===== src/rtl/uart_loader_pkg.sv =====
// Shared widths, FSM encodings and address helper for the UART program loader.
package uart_loader_pkg;

  localparam int UART_DATA_WID = 32;
  localparam int ADDR_WID      = 32;

  typedef enum logic [1:0] {RX_IDLE, RX_START, RX_DATA, RX_STOP} rx_state_t;
  typedef enum logic [1:0] {L_RECV, L_HOLD, L_DONE} ld_state_t;

  function automatic logic [ADDR_WID-1:0] word_addr(input logic [ADDR_WID-1:0] idx,
                                                    input int step);
    return idx * ADDR_WID'(step);
  endfunction

endpackage


===== src/rtl/uart_loader_if.sv =====
// Memory-port-B write bus driven by the loader while the core is held in reset.
interface uart_loader_if;
  import uart_loader_pkg::*;

  logic [UART_DATA_WID-1:0] uart_data;
  logic [ADDR_WID-1:0]      uart_addr;
  logic                     uart_done;

  modport master (output uart_data, uart_addr, uart_done);
  modport slave  (input  uart_data, uart_addr, uart_done);
endinterface


===== src/rtl/uart_loader_rx.sv =====
// UART byte receiver: 2-flop synchronizer, start-bit glitch rejection, 8N1 framing.
module uart_loader_rx
  import uart_loader_pkg::*;
#(
  parameter int CLKS_PER_BIT = 868
) (
  input  logic       clk,
  input  logic       rst,
  input  logic       rx,
  output logic       byte_valid,
  output logic [7:0] byte_data,
  output logic       frame_err_pulse,
  output logic       busy
);

  localparam int CW = $clog2(CLKS_PER_BIT + 1);
  localparam logic [CW-1:0] FULL = CW'(CLKS_PER_BIT - 1);
  localparam logic [CW-1:0] HALF = CW'(CLKS_PER_BIT / 2 - 1);

  rx_state_t     state;
  logic          rx_meta, rx_s, rx_d;
  logic [CW-1:0] cnt;
  logic [2:0]    bit_idx;
  logic [7:0]    shreg;

  assign busy = (state != RX_IDLE);

  always_ff @(posedge clk) begin
    if (rst) begin
      rx_meta         <= 1'b1;
      rx_s            <= 1'b1;
      rx_d            <= 1'b1;
      state           <= RX_IDLE;
      cnt             <= '0;
      bit_idx         <= '0;
      shreg           <= '0;
      byte_valid      <= 1'b0;
      byte_data       <= '0;
      frame_err_pulse <= 1'b0;
    end else begin
      rx_meta         <= rx;
      rx_s            <= rx_meta;
      rx_d            <= rx_s;
      byte_valid      <= 1'b0;
      frame_err_pulse <= 1'b0;
      case (state)
        RX_IDLE: begin
          cnt <= '0;
          if (rx_d && !rx_s) state <= RX_START;
        end
        RX_START: begin
          if (cnt == HALF) begin
            cnt     <= '0;
            bit_idx <= '0;
            state   <= rx_s ? RX_IDLE : RX_DATA;
          end else cnt <= cnt + 1'b1;
        end
        RX_DATA: begin
          if (cnt == FULL) begin
            cnt     <= '0;
            shreg   <= {rx_s, shreg[7:1]};
            bit_idx <= bit_idx + 3'd1;
            if (bit_idx == 3'd7) state <= RX_STOP;
          end else cnt <= cnt + 1'b1;
        end
        RX_STOP: begin
          if (cnt == FULL) begin
            cnt   <= '0;
            state <= RX_IDLE;
            if (rx_s) begin
              byte_valid <= 1'b1;
              byte_data  <= shreg;
            end else frame_err_pulse <= 1'b1;
          end else cnt <= cnt + 1'b1;
        end
        default: state <= RX_IDLE;
      endcase
    end
  end

endmodule


===== src/rtl/uart_loader.sv =====
// Boot loader: packs UART bytes little-endian into words and streams them to memory.
// Optional idle-timeout finish is enabled with `define UART_LOADER_TIMEOUT_EN.
module uart_loader
  import uart_loader_pkg::*;
#(
  parameter int CLK_FREQ    = 100_000_000,
  parameter int BAUD        = 115_200,
  parameter int WORD_COUNT  = 16384,
  parameter int ADDR_STEP   = 4,
  parameter int TIMEOUT_CYC = 2_000_000
) (
  input  logic         clk,
  input  logic         rst,
  input  logic         rx,
  input  logic         skip,
  uart_loader_if.master mem,
  output logic         frame_err
);

  localparam int CLKS_PER_BIT = CLK_FREQ / BAUD;
  localparam int WIW          = $clog2(WORD_COUNT) + 1;

  logic                     byte_valid, frame_err_pulse, rx_busy;
  logic [7:0]               byte_data;
  ld_state_t                state;
  logic [1:0]               byte_idx;
  logic [WIW-1:0]           word_idx;
  logic [UART_DATA_WID-1:0] word_buf, asm_word, commit_word;
  logic [UART_DATA_WID-1:0] data_q;
  logic [ADDR_WID-1:0]      addr_q;
  logic                     done_q, hold_cnt;
  logic                     tmo, tmo_fire, bv_commit, pad_commit, commit, last;

  uart_loader_rx #(.CLKS_PER_BIT(CLKS_PER_BIT)) u_rx (
    .clk             (clk),
    .rst             (rst),
    .rx              (rx),
    .byte_valid      (byte_valid),
    .byte_data       (byte_data),
    .frame_err_pulse (frame_err_pulse),
    .busy            (rx_busy)
  );

  assign mem.uart_data = data_q;
  assign mem.uart_addr = addr_q;
  assign mem.uart_done = done_q;

`ifdef UART_LOADER_TIMEOUT_EN
  localparam int TW = $clog2(TIMEOUT_CYC + 1);
  logic [TW-1:0] idle_cnt;

  // Idle means no frame in flight; the count saturates at the threshold.
  always_ff @(posedge clk) begin
    if (rst || byte_valid || rx_busy || state != L_RECV) idle_cnt <= '0;
    else if (idle_cnt != TW'(TIMEOUT_CYC))               idle_cnt <= idle_cnt + 1'b1;
  end

  assign tmo = (idle_cnt == TW'(TIMEOUT_CYC)) && (word_idx != '0 || byte_idx != 2'd0);
`else
  localparam int unused_tmo_cyc = TIMEOUT_CYC;
  logic unused_busy;
  assign unused_busy = rx_busy;
  assign tmo         = 1'b0;
`endif

  always_comb begin
    asm_word = word_buf;
    asm_word[8*byte_idx +: 8] = byte_data;
  end

  // word_buf is cleared on every commit, so a timed-out partial word is already zero-padded.
  assign bv_commit   = byte_valid && (byte_idx == 2'd3);
  assign tmo_fire    = (state == L_RECV) && tmo && !byte_valid;
  assign pad_commit  = tmo_fire && (byte_idx != 2'd0);
  assign commit      = (state == L_RECV) && (bv_commit || pad_commit);
  assign commit_word = bv_commit ? asm_word : word_buf;
  assign last        = (word_idx == WIW'(WORD_COUNT - 1));

  always_ff @(posedge clk) begin
    if (rst) begin
      state     <= L_RECV;
      byte_idx  <= '0;
      word_idx  <= '0;
      word_buf  <= '0;
      data_q    <= '0;
      addr_q    <= '0;
      done_q    <= 1'b0;
      hold_cnt  <= 1'b0;
      frame_err <= 1'b0;
    end else begin
      if (frame_err_pulse && state != L_DONE) frame_err <= 1'b1;
      case (state)
        L_RECV: begin
          if (byte_valid) begin
            byte_idx <= byte_idx + 2'd1;
            word_buf <= bv_commit ? '0 : asm_word;
          end
          if (commit) begin
            data_q   <= commit_word;
            addr_q   <= word_addr(ADDR_WID'(word_idx), ADDR_STEP);
            word_idx <= word_idx + 1'b1;
          end
          if (pad_commit) begin
            byte_idx <= '0;
            word_buf <= '0;
          end
          if (skip) begin
            state  <= L_DONE;
            done_q <= 1'b1;
          end else if ((commit && last) || tmo_fire) begin
            state    <= L_HOLD;
            hold_cnt <= 1'b0;
          end
        end
        L_HOLD: begin
          if (hold_cnt) state <= L_DONE;
          else          hold_cnt <= 1'b1;
        end
        L_DONE:  done_q <= 1'b1;
        default: state  <= L_RECV;
      endcase
    end
  end

endmodule


===== src/flat_wrapper.sv =====
// flat-port wrapper written by rule: the top's interface ports become plain ports
module uart_loader_flat import uart_loader_pkg::*;
#(
  parameter int CLK_FREQ    = 100_000_000,
  parameter int BAUD        = 115_200,
  parameter int WORD_COUNT  = 16384,
  parameter int ADDR_STEP   = 4,
  parameter int TIMEOUT_CYC = 2_000_000
)
  (clk, rst, rx, skip, frame_err, mem_uart_data, mem_uart_addr, mem_uart_done);
  uart_loader_if mem_i ();
  input  logic clk;
  input  logic rst;
  input  logic rx;
  input  logic skip;
  output logic frame_err;
  output wire logic [$bits(mem_i.uart_data)-1:0] mem_uart_data;
  output wire logic [$bits(mem_i.uart_addr)-1:0] mem_uart_addr;
  output wire logic [$bits(mem_i.uart_done)-1:0] mem_uart_done;
  assign mem_uart_data = mem_i.uart_data;
  assign mem_uart_addr = mem_i.uart_addr;
  assign mem_uart_done = mem_i.uart_done;
  uart_loader #(.CLK_FREQ(CLK_FREQ), .BAUD(BAUD), .WORD_COUNT(WORD_COUNT), .ADDR_STEP(ADDR_STEP), .TIMEOUT_CYC(TIMEOUT_CYC)) u_core (.clk(clk), .rst(rst), .rx(rx), .skip(skip), .mem(mem_i), .frame_err(frame_err));
endmodule

===== config.mk =====
export PLATFORM = ihp-sg13g2
export DESIGN_NAME = uart_loader_flat
export DESIGN_NICKNAME = d
export VERILOG_FILES = /design/src/rtl/uart_loader_pkg.sv /design/src/rtl/uart_loader_if.sv /design/src/rtl/uart_loader_rx.sv /design/src/rtl/uart_loader.sv /design/src/flat_wrapper.sv
export SDC_FILE = /design/constraint.sdc
export NUM_CORES = 1
export LEC_CHECK = 0
export BUFFER_PORTS_ARGS = -buffer_cell sg13g2_buf_2
export CORE_ASPECT_RATIO = 0.8
export CORE_MARGIN = 17
export CORE_UTILIZATION = 45
export CTS_BUF_LIST = sg13g2_buf_4 sg13g2_buf_8
export CTS_CLUSTER_DIAMETER = 120
export DETAILED_ROUTE_END_ITERATION = 12
export HOLD_SLACK_MARGIN = 0.15
export PLACE_DENSITY = 0.66
export SLEW_MARGIN = 0
export SYNTH_ARGS = -nofsm -noshare
export SYNTH_HDL_FRONTEND = slang
export SYNTH_SLANG_ARGS = --single-unit

===== constraint.sdc =====
create_clock -name clk -period 1.56 [get_ports clk]
set_input_delay 0.078 -clock clk [delete_from_list [all_inputs] [get_ports clk]]
set_output_delay 0.078 -clock clk [all_outputs]
set_load 0.03 [all_outputs]

==> summary.txt, run 1 <==
======================================================================================
Worst path bufs/invs                                                                 3
Routed Metal3 length                                                           7.79 mm
Placer congestion estimate                                                       0.497
Number of clock sinks                                                              129
Final slew viol count                                                                0
HPWL after detailed placement                                                  13.3 mm
Worst-margin pin slew                                                         0.334 ns
Placement Rows                                                                      36
Simple-Gate Fraction of Synth Area                                               22.1%
Post-synth cell types                                                               35
Drt initial violations                                                             189
DR WL Metal4                                                                    234 um
Relative area change from synthesis to final layout                              24.0%
Worst-case vdd ir drop                                                         7380 uV
Net count, final                                                                   864
Number of storage elements in the synthesis netlist                                129
Dominant cell type by count on the critical path                                 buf_1
RSZ-0062 raised after global routing                                             false
Clock slew at the register clock pins of the worst setup and hold paths        0.03 ns
Clock Tree Root                                                                  buf_8
Crit Path Class                                                           register to register
Result of the run                                                         finished with violations
MaxCap Viol Count                                                                    0
Global-route wire length before repair                                         29.6 mm
Ports placed on the boundary                                                        70
Final count of negative-setup-slack endpoints                                        0
Worst Skew                                                                  0.00950 ns
Max Fclk                                                                       738 MHz
Detail-routed net length per standard cell                                     20.9 um
Clock buffers created by TritonCTS                                                  49
Required time at the worst-slack endpoint                                      1.72 ns
Grt ovf                                                                              0
Gate family responsible for the most delay along the worst path           buffers and inverters
Buffers from clock root to sink, at most                                             3
Well Taps                                                                            0
Average via count per standard cell                                               5.23
Crit-path max FO                                                                     8
Filler cell count in the final layout                                             1270
Synthesized-area fraction occupied by xor and xnor cells                         2.70%
Clock period minus final worst setup slack                                     1.35 ns
Worst min-delay path class                                                register to register
P_leak                                                                          697 nW
Overall global routing resource usage                                            7.09%
Sum of routed wire segments on Metal2                                          9.90 mm
Worst skew pair latency                                                        0.30 ns
Number of cells produced by synthesis                                              620
# placed instances                                                                 805
Fin. Hold Viols                                                                      0
Number of synthesis warnings                                                         1
Total number of vias                                                              4494
Number of buffers added on ports                                                    52
Worst reg-to-reg setup slack                                                   0.21 ns
Violations in the final reports                                           fanout limit
Startpoint type of the worst setup path                                       register
# diodes                                                                             0
Number of max-fanout violations in the final report                                  1
Top cells by area, synth                                                  dfrbpq_1 (59%), nand2_1 (10%), a21oi_1 (7.1%), buf_1 (3.1%), nor2_1 (2.4%)
Combinational family with the most area after synthesis                   simple AND/OR/NAND/NOR gates
Type of destination of the critical path                                      register
Total Negative Setup Slacks                                                       0 ns
Chain of cells forming the critical path                                  nor2b_1, and3_1, buf_1, buf_1, buf_1, nand2_1, a21oi_1
Number of antenna violations at the first check in global routing                    0
Overall die width                                                               207 um
Routed wire length                                                             17.9 mm
Die Span Y                                                                      172 um
Post-route ant nets                                                                  0
Compound-Gate Fraction of Synth Area                                             8.71%
Area of the core region                                                   0.0234 sq mm
Data arrival time of the critical path                                         1.51 ns
Starting density of the core                                                     45.9%
Power density of the placed cells                                          599 mW/mm^2
Mean post-synth cell area                                                   17.4 sq um
Ratio of final minimum period to clock period                                    86.8%
Via count of the first global-routing pass                                        4783
Sequential area share after synthesis                                            58.7%
Total die area                                                            0.0357 sq mm
Peak per-stage delay on the critical path                                      0.24 ns
Cell area after synthesis                                                 0.0108 sq mm
Worst slew margin                                                                86.7%
TritonCTS clock tree                                                              done
Area fraction of the dominant cell type after synthesis                          58.7%
Pin count of the biggest net entering global routing                                17
H-tree lvl count                                                                     5
DR DRC count                                                                         0
Final standard cell count with taps included and fillers excluded                  859
Share of final-layout standard cells stronger than drive strength 1              12.6%
Leading area contributor after synthesis                                      dfrbpq_1
Number of iterations in the first detailed-routing pass                              4
Post-synthesis mux area share                                                    2.36%
CP max-delay cell                                                             dfrbpq_1
======================================================================================
[area by class of cell]
cell class / count / area (sq um) / area share, %
repair buffers: 105 / 900 / 6.74
inverters: 8 / 43.5 / 0.326
clock buffers: 49 / 1160 / 8.66
flip-flops and latches: 129 / 6320 / 47.3
clock inverters: 1 / 5.44 / 0.0408
tie cells: 146 / 1060 / 7.94
multi-input cells: 421 / 3860 / 28.9
[cell families (layout without fill, tap and decap cells)]
logic type,count (synthesis),after routing
buf+inv,68,163
compound gates,100,100
flops,129,129
simple gates,287,287
xor+xnor,20,20
mux,14,14
other cells,2,146
[metrics by stage]
step	area, sq um	hold WS [ns]	power (W)	worst slack [ns]	util [%]
floorplan	11800	0.183	0.00463	0.388	-
global placement	12100	0.247	0.00464	0.285	51.7
detailed placement	12100	0.244	0.00464	0.228	51.7
CTS	13300	0.276	0.00803	0.179	56.9
global route	13300	0.292	0.00822	0.0575	56.9
finish	13300	0.275	0.00799	0.205	56.9
[layer usage]
| metal | share of wire (%) | GRT usage (%) |
|---|---|---|
| Metal5 | 0.050 | 0 |
| Metal4 | 1.3 | 0.0255 |
| Metal3 | 43 | 11.3 |
| Metal2 | 55 | 17.7 |
[flip-flops by register name, indices dropped and copies added, names as in the netlist, 2 cells and up]
name / cells
u_core.u_rx.byte_data: 8
u_core.u_rx.shreg: 8
u_core.state: 2
u_core.u_rx.state: 2
u_core.word_buf: 24
u_core.word_idx: 15
u_core.u_rx.cnt: 10
u_core.byte_idx: 2
u_core.mem.uart_addr: 15
u_core.mem.uart_data: 32
u_core.u_rx.bit_idx: 3
[power breakdown]
part | switching (W) | internal (W)
combinational | 0.000105 | 0.0000220
sequential | 0.00000563 | 0.00448
clock | 0.00108 | 0.00229
[synth_stat cells (all sizes together)]
cell type	count
xnor2	9
a22oi	2
dfrbpq	129
and4	1
tielo	1
or4	2
nor2	37
nor4	5
nor2b	12
nand2	153
and2	11
tiehi	1
mux2	14
a221oi	1
nor3	5
buf	60
a21oi	86
nand4	9
and3	6
nand2b	15
o21ai	8
nand3	17
or2	5
a21o	3
inv	8
xor2	11
nand3b	9
[path summary, 6_finish.rpt]
| path | start | to | depth (start not counted) |
|---|---|---|---|
| min reg2reg | u_core.u_rx.rx_meta | u_core.u_rx.rx_s | 1 |
| max reg2reg | u_core.state[1] | u_core.mem.uart_data[15] | 7 |
| max | u_core.state[1] | u_core.mem.uart_data[15] | 7 |
| min | u_core.u_rx.rx_meta | u_core.u_rx.rx_s | 1 |
[what timing repair did]
item                       in CTS  in global routing
hold buffers                    4                  0
hold endpoints to repair       15                  0
resized for setup               0                  0
setup buffers                   0                  0
setup endpoints to repair       0                  0
[cells in the final DEF (no fill, tap or decap), types with 4 or more instances in the layout]
master and count:
a21oi_1 84, buf_1 48, tielo 17, buf_2 52, nor2b_1 11, nor3_1 4
and3_1 6, xnor2_1 9, nor4_1 4, nand3b_1 9, nand2b_1 15, buf_8 49
xor2_1 11, and2_1 11, inv_1 9, dfrbpq_1 129, nand2_1 153, o21ai_1 8
nor2_1 36, tiehi 129, or2_1 5, mux2_1 14, dlygate4sd3_1 4, nand4_1 9
nand3_1 17
No activity file was read; power rests on OpenSTA's default activity.
==> run 2, diff against run 1 <==
- SETUP_SLACK_MARGIN: default -> 0.3
==> run 2 against run 1 <==
  * The run still ends with fanout limit unresolved
  * Routed wire length is 1.3% higher
  * Setup slack gained 0.18 ns
  * Hold slack about the same
  * Sequential cell count stayed put
  * Clock skew is essentially flat
  * Clock power hardly changed
  * Critical path type unchanged
  * Largest power group unchanged
==> summary.txt, run 2 (synthesized netlist as in run 1, its figures left out) <==
======================================================================================
Worst-case vdd ir drop                                                         7050 uV
Worst min-delay path class                                                register to register
Number of buffers added on ports                                                    52
Startpoint type of the worst setup path                                       register
Fin. Hold Viols                                                                      0
Global-route wire length before repair                                         29.6 mm
Die Span Y                                                                      172 um
Data arrival time of the critical path                                         1.33 ns
Post-route ant nets                                                                  0
Filler cell count in the final layout                                             1254
Routed wire length                                                             18.2 mm
Worst-margin pin slew                                                         0.285 ns
Most common cell after layout, fill and taps aside                             nand2_1
Clock period minus final worst setup slack                                     1.17 ns
Total die area                                                            0.0357 sq mm
RSZ-0062 raised after global routing                                             false
MaxCap Viol Count                                                                    0
Ports placed on the boundary                                                        70
Clock Tree Root                                                                  buf_8
Number of antenna violations at the first check in global routing                    0
DR WL Metal4                                                                    222 um
HPWL after detailed placement                                                  13.3 mm
TritonCTS clock tree                                                              done
Internal power                                                               0.00680 W
Total number of vias                                                              4530
Result of the run                                                         finished with violations
Well Taps                                                                            0
Number of max-fanout violations in the final report                                  1
Clock buffers created by TritonCTS                                                  49
Sum of routed wire segments on Metal2                                          10.1 mm
# diodes                                                                             0
Buffers from clock root to sink, at most                                             3
Power share of the sequential group                                              56.2%
Worst skew pair latency                                                        0.30 ns
Starting density of the core                                                     45.9%
Fraction of power spent switching nets                                           14.9%
Crit Path Class                                                           register to register
Overall global routing resource usage                                            7.09%
Number of iterations in the first detailed-routing pass                              4
Cell Area, Placed                                                         0.0121 sq mm
Worst Skew                                                                  0.00964 ns
Relative area change from synthesis to final layout                              25.1%
Violations in the final reports                                           fanout limit
Switching component of the power                                             0.00119 W
Pin count of the biggest net entering global routing                                17
Placement Rows                                                                      36
Overall die width                                                               207 um
P_leak                                                                          694 nW
Share of final-layout standard cells stronger than drive strength 1              15.3%
Average via count per standard cell                                               5.25
Grt ovf                                                                              0
Total Negative Setup Slacks                                                       0 ns
Required time at the worst-slack endpoint                                      1.72 ns
Worst slew margin                                                                88.6%
DR DRC count                                                                         0
Final count of negative-setup-slack endpoints                                        0
Final slew viol count                                                                0
Type of destination of the critical path                                      register
Via count of the first global-routing pass                                        4788
Area of the core region                                                   0.0234 sq mm
Combinational share of power                                                      1.6%
Crit-path max FO                                                                     8
Clock slew at the register clock pins of the worst setup and hold paths        0.03 ns
Final cell utilization of the core                                               57.4%
H-tree lvl count                                                                     5
Ratio of final minimum period to clock period                                    75.0%
Relative contribution of the clock network to total power                        42.2%
Power density of the placed cells                                          594 mW/mm^2
Most frequent cells in the layout                                         nand2_1 (152), tiehi (129), dfrbpq_1 (127), a21oi_1 (84), buf_2 (62)
Number of clock sinks                                                              129
Design Power                                                                 0.00799 W
Routed Metal3 length                                                           7.88 mm
Net count, final                                                                   868
Detail-routed net length per standard cell                                     21.1 um
Max Fclk                                                                       855 MHz
Fin area                                                                  0.0135 sq mm
Drt initial violations                                                             175
Fin Hold WS                                                                   0.274 ns
Flip-flop count of the largest register after layout                                32
Placer congestion estimate                                                       0.497
======================================================================================
run 2: changes by cell type in the layout (fill, tap and decap cells not counted), sizes merged:
cell | previous run | this run
buf | 150 | 154
run 2: critical path, cell delays in order, from the launching register on:
cell and delay, ns:
dfrbpq_1 0.25, nor2b_2 0.09, and3_2 0.18, buf_2 0.12
buf_2 0.12, buf_4 0.12, nand2_1 0.06, a21oi_1 0.10
run 2: metrics by stage:
step	instances	setup slack [ns]
final	863	0.390
after CTS	860	0.275
after floorplan	764	0.388
after global routing	863	0.288
after global placement	805	0.285
after detailed placement	805	0.228
run 2: what timing repair did:
item | CTS | global route
endpoints found under the setup margin | 33 | 59
setup buffers | 1 | 3
pin swaps | 1 | 3
resized for setup | 5 | 20
endpoints found under the hold margin | 15 | 0
hold buffers | 4 | 0
run 2: power by group through the flow:
stage / clock network [W] / logic (W) / registers (W)
3_5_place_dp: 0 / 0.000113 / 0.00452
6_report: 0.00338 / 0.000128 / 0.00449
4_1_cts: 0.00342 / 0.000119 / 0.00449
2_1_floorplan: 0 / 0.000105 / 0.00452
3_3_place_gp: 0 / 0.000112 / 0.00452
5_1_grt: 0.00358 / 0.000146 / 0.00449
run 2: final timing paths:
check / from / to / slack (ns) / cells after the start
hold reg to reg: u_core.u_rx.rx_meta / u_core.u_rx.rx_s / 0.27 / 1
setup / recovery: u_core.state[1] / u_core.mem.uart_data[15] / 0.39 / 7
hold / removal: u_core.u_rx.rx_meta / u_core.u_rx.rx_s / 0.27 / 1
setup reg to reg: u_core.state[1] / u_core.mem.uart_data[15] / 0.39 / 7
run 2: final cells by class:
type | count | area (sq um) | area share, %
Tie cell | 146 | 1060 | 7.87
Clock buffer | 49 | 1160 | 8.58
Timing Repair Buffer | 109 | 991 | 7.35
Multi-Input combinational cell | 421 | 3890 | 28.9
Inverter | 8 | 43.5 | 0.323
Clock inverter | 1 | 5.44 | 0.0404
Sequential cell | 129 | 6320 | 46.9
run 2: routing by layer:
metal	share of wire, %	up-vias	global-route usage, %
Metal1	-	2482	-
Metal5	0.0055	-	0
Metal3	43	63	11.3
Metal2	55	1983	17.8
Metal4	1.2	2	0.0255
==> run 3, diff against run 2 <==
- clock period: 1.56 -> 1.21 ns (I/O delays scaled with it)
==> run 3 against run 2 <==
  * The flow still finishes with violations (fanout limit)
  * Die area unchanged
  * Register-to-register slack got worse by 0.29 ns
  * Combinational power increased by 51%
  * Sequential power increased by 29%
  * Hold slack got worse by 0.11 ns
==> summary.txt, run 3 (synthesized netlist as in run 1, its figures left out) <==
======================================================================================
Flip-flop count of the largest register after layout                                32
Power density of the placed cells                                          663 mW/mm^2
Grt ovf                                                                              0
DR DRC count                                                                         0
Clock slew at the register clock pins of the worst setup and hold paths        0.03 ns
Relative contribution of the clock network to total power                        42.0%
H-tree lvl count                                                                     5
Total number of vias                                                              4903
Routed Metal3 length                                                           8.47 mm
Worst-case vdd ir drop                                                        13500 uV
Worst min-delay path class                                                primary input to register
HPWL after detailed placement                                                  13.9 mm
Final count of negative-setup-slack endpoints                                        0
Number of antenna violations at the first check in global routing                    0
Worst Skew                                                                   0.0114 ns
Number of clock sinks                                                              129
Drt initial violations                                                             269
Most common cell after layout, fill and taps aside                               tiehi
Number of iterations in the first detailed-routing pass                              4
Filler cell count in the final layout                                             1077
Starting density of the core                                                     45.9%
Total Negative Setup Slacks                                                       0 ns
Footprint of the multi-input gates                                        0.00449 sq mm
Most frequent cells in the layout                                         tiehi (129), dfrbpq_1 (122), nand2_2 (90), buf_2 (72), buf_8 (67)
Clock period minus final worst setup slack                                     1.11 ns
Sum of routed wire segments on Metal2                                          11.4 mm
Buffers from clock root to sink, at most                                             3
Overall die width                                                               207 um
Type of destination of the critical path                                      register
Clock Tree Root                                                                  buf_8
# diodes                                                                             0
Power share of the sequential group                                              56.1%
Worst slew margin                                                                89.8%
Routed wire length                                                             20.7 mm
Overall global routing resource usage                                            7.81%
Detail-routed net length per standard cell                                     22.1 um
Total die area                                                            0.0357 sq mm
Worst skew pair latency                                                        0.30 ns
Sequential Area                                                           0.00633 sq mm
FF-to-FF path depth                                                                  8
TritonCTS clock tree                                                              done
Well Taps                                                                            0
Worst-margin pin slew                                                         0.255 ns
Combinational share of power                                                      1.9%
Placer congestion estimate                                                       0.522
Startpoint type of the worst setup path                                       register
Number of buffers added on ports                                                    52
Max Fclk                                                                       898 MHz
Global-route wire length before repair                                         32.7 mm
Result of the run                                                         finished with violations
Number of cells on the worst hold path                                               5
Final slew viol count                                                                0
Die Span Y                                                                      172 um
Crit-path max FO                                                                     5
RSZ-0062 raised after global routing                                              true
Fin. Hold Viols                                                                      0
Clock buffers created by TritonCTS                                                  49
Relative area change from synthesis to final layout                              44.6%
Crit Path Class                                                           register to register
Post-route ant nets                                                                  0
Ports placed on the boundary                                                        70
Average via count per standard cell                                               5.24
Final cell utilization of the core                                               66.4%
Area of the core region                                                   0.0234 sq mm
Ratio of final minimum period to clock period                                    92.0%
P_leak                                                                          618 nW
Via count of the first global-routing pass                                        5111
Fraction of power spent switching nets                                           14.9%
Pin count of the biggest net entering global routing                                17
Placement Rows                                                                      36
Number of max-fanout violations in the final report                                  1
Switching component of the power                                             0.00154 W
DR WL Metal4                                                                    754 um
MaxCap Viol Count                                                                    0
Internal power                                                               0.00878 W
Net count, final                                                                   940
Share of final-layout standard cells stronger than drive strength 1              34.2%
Required time at the worst-slack endpoint                                      1.37 ns
Violations in the final reports                                           fanout limit
Data arrival time of the critical path                                         1.28 ns
======================================================================================
run 3: final cells by class:
cell class	count	area share [%]
Clock buffer	49	7.42
Clock inverter	1	0.0350
Inverter	8	0.303
Multi-Input combinational cell	421	28.8
Sequential cell	129	40.7
Tie cell	146	6.81
Timing Repair Buffer	181	15.9
run 3: critical path, stage by stage, from the launching register on:
cell and delay [ns]:
dfrbpq_1 0.18, nor2b_2 0.11, and3_2 0.21, buf_8 0.11, buf_16 0.08, buf_16 0.07, nand2_2 0.06, xor2_1 0.11
nor2_1 0.08
run 3: layer usage:
layer	track usage, %	part of all wire (%)
Metal4	0	3.7
Metal3	11.5	41
Metal2	20.8	55
Metal5	0	0.18
run 3: what timing repair did:
action,CTS,global route
endpoints found under the setup margin,118,121
pin swaps,63,26
resized for setup,168,36
hold buffers,8,0
hold endpoints to repair,28,0
setup buffers,35,13
run 3: final timing paths:
kind / start / to / slack (ns)
setup / recovery: u_core.byte_idx[1] / u_core.word_idx[3] / 0.1
hold / removal: rst / u_core.u_rx.cnt[0] / 0.16
setup reg to reg: u_core.byte_idx[1] / u_core.word_idx[3] / 0.1
hold reg to reg: u_core.u_rx.rx_meta / u_core.u_rx.rx_s / 0.28
run 3: through the flow:
step	hold WS, ns	setup slack, ns	area (sq um)	power (W)	cells
after floorplan	0.166	0.106	12300	0.00597	764
after global placement	0.227	0.0578	12600	0.00598	829
after detailed placement	0.229	0.0215	12600	0.00598	829
after CTS	0.161	0.109	15200	0.0103	922
after global routing	0.190	0.0197	15600	0.0106	935
final	0.163	0.0964	15600	0.0103	935
run 3: power by group through the flow:
stage,registers [W],logic (W),clock network (W)
2_1_floorplan,0.00583,0.000138,0
3_3_place_gp,0.00583,0.000152,0
3_5_place_dp,0.00583,0.000154,0
4_1_cts,0.00579,0.000180,0.00437
5_1_grt,0.00579,0.000215,0.00461
6_report,0.00579,0.000193,0.00434
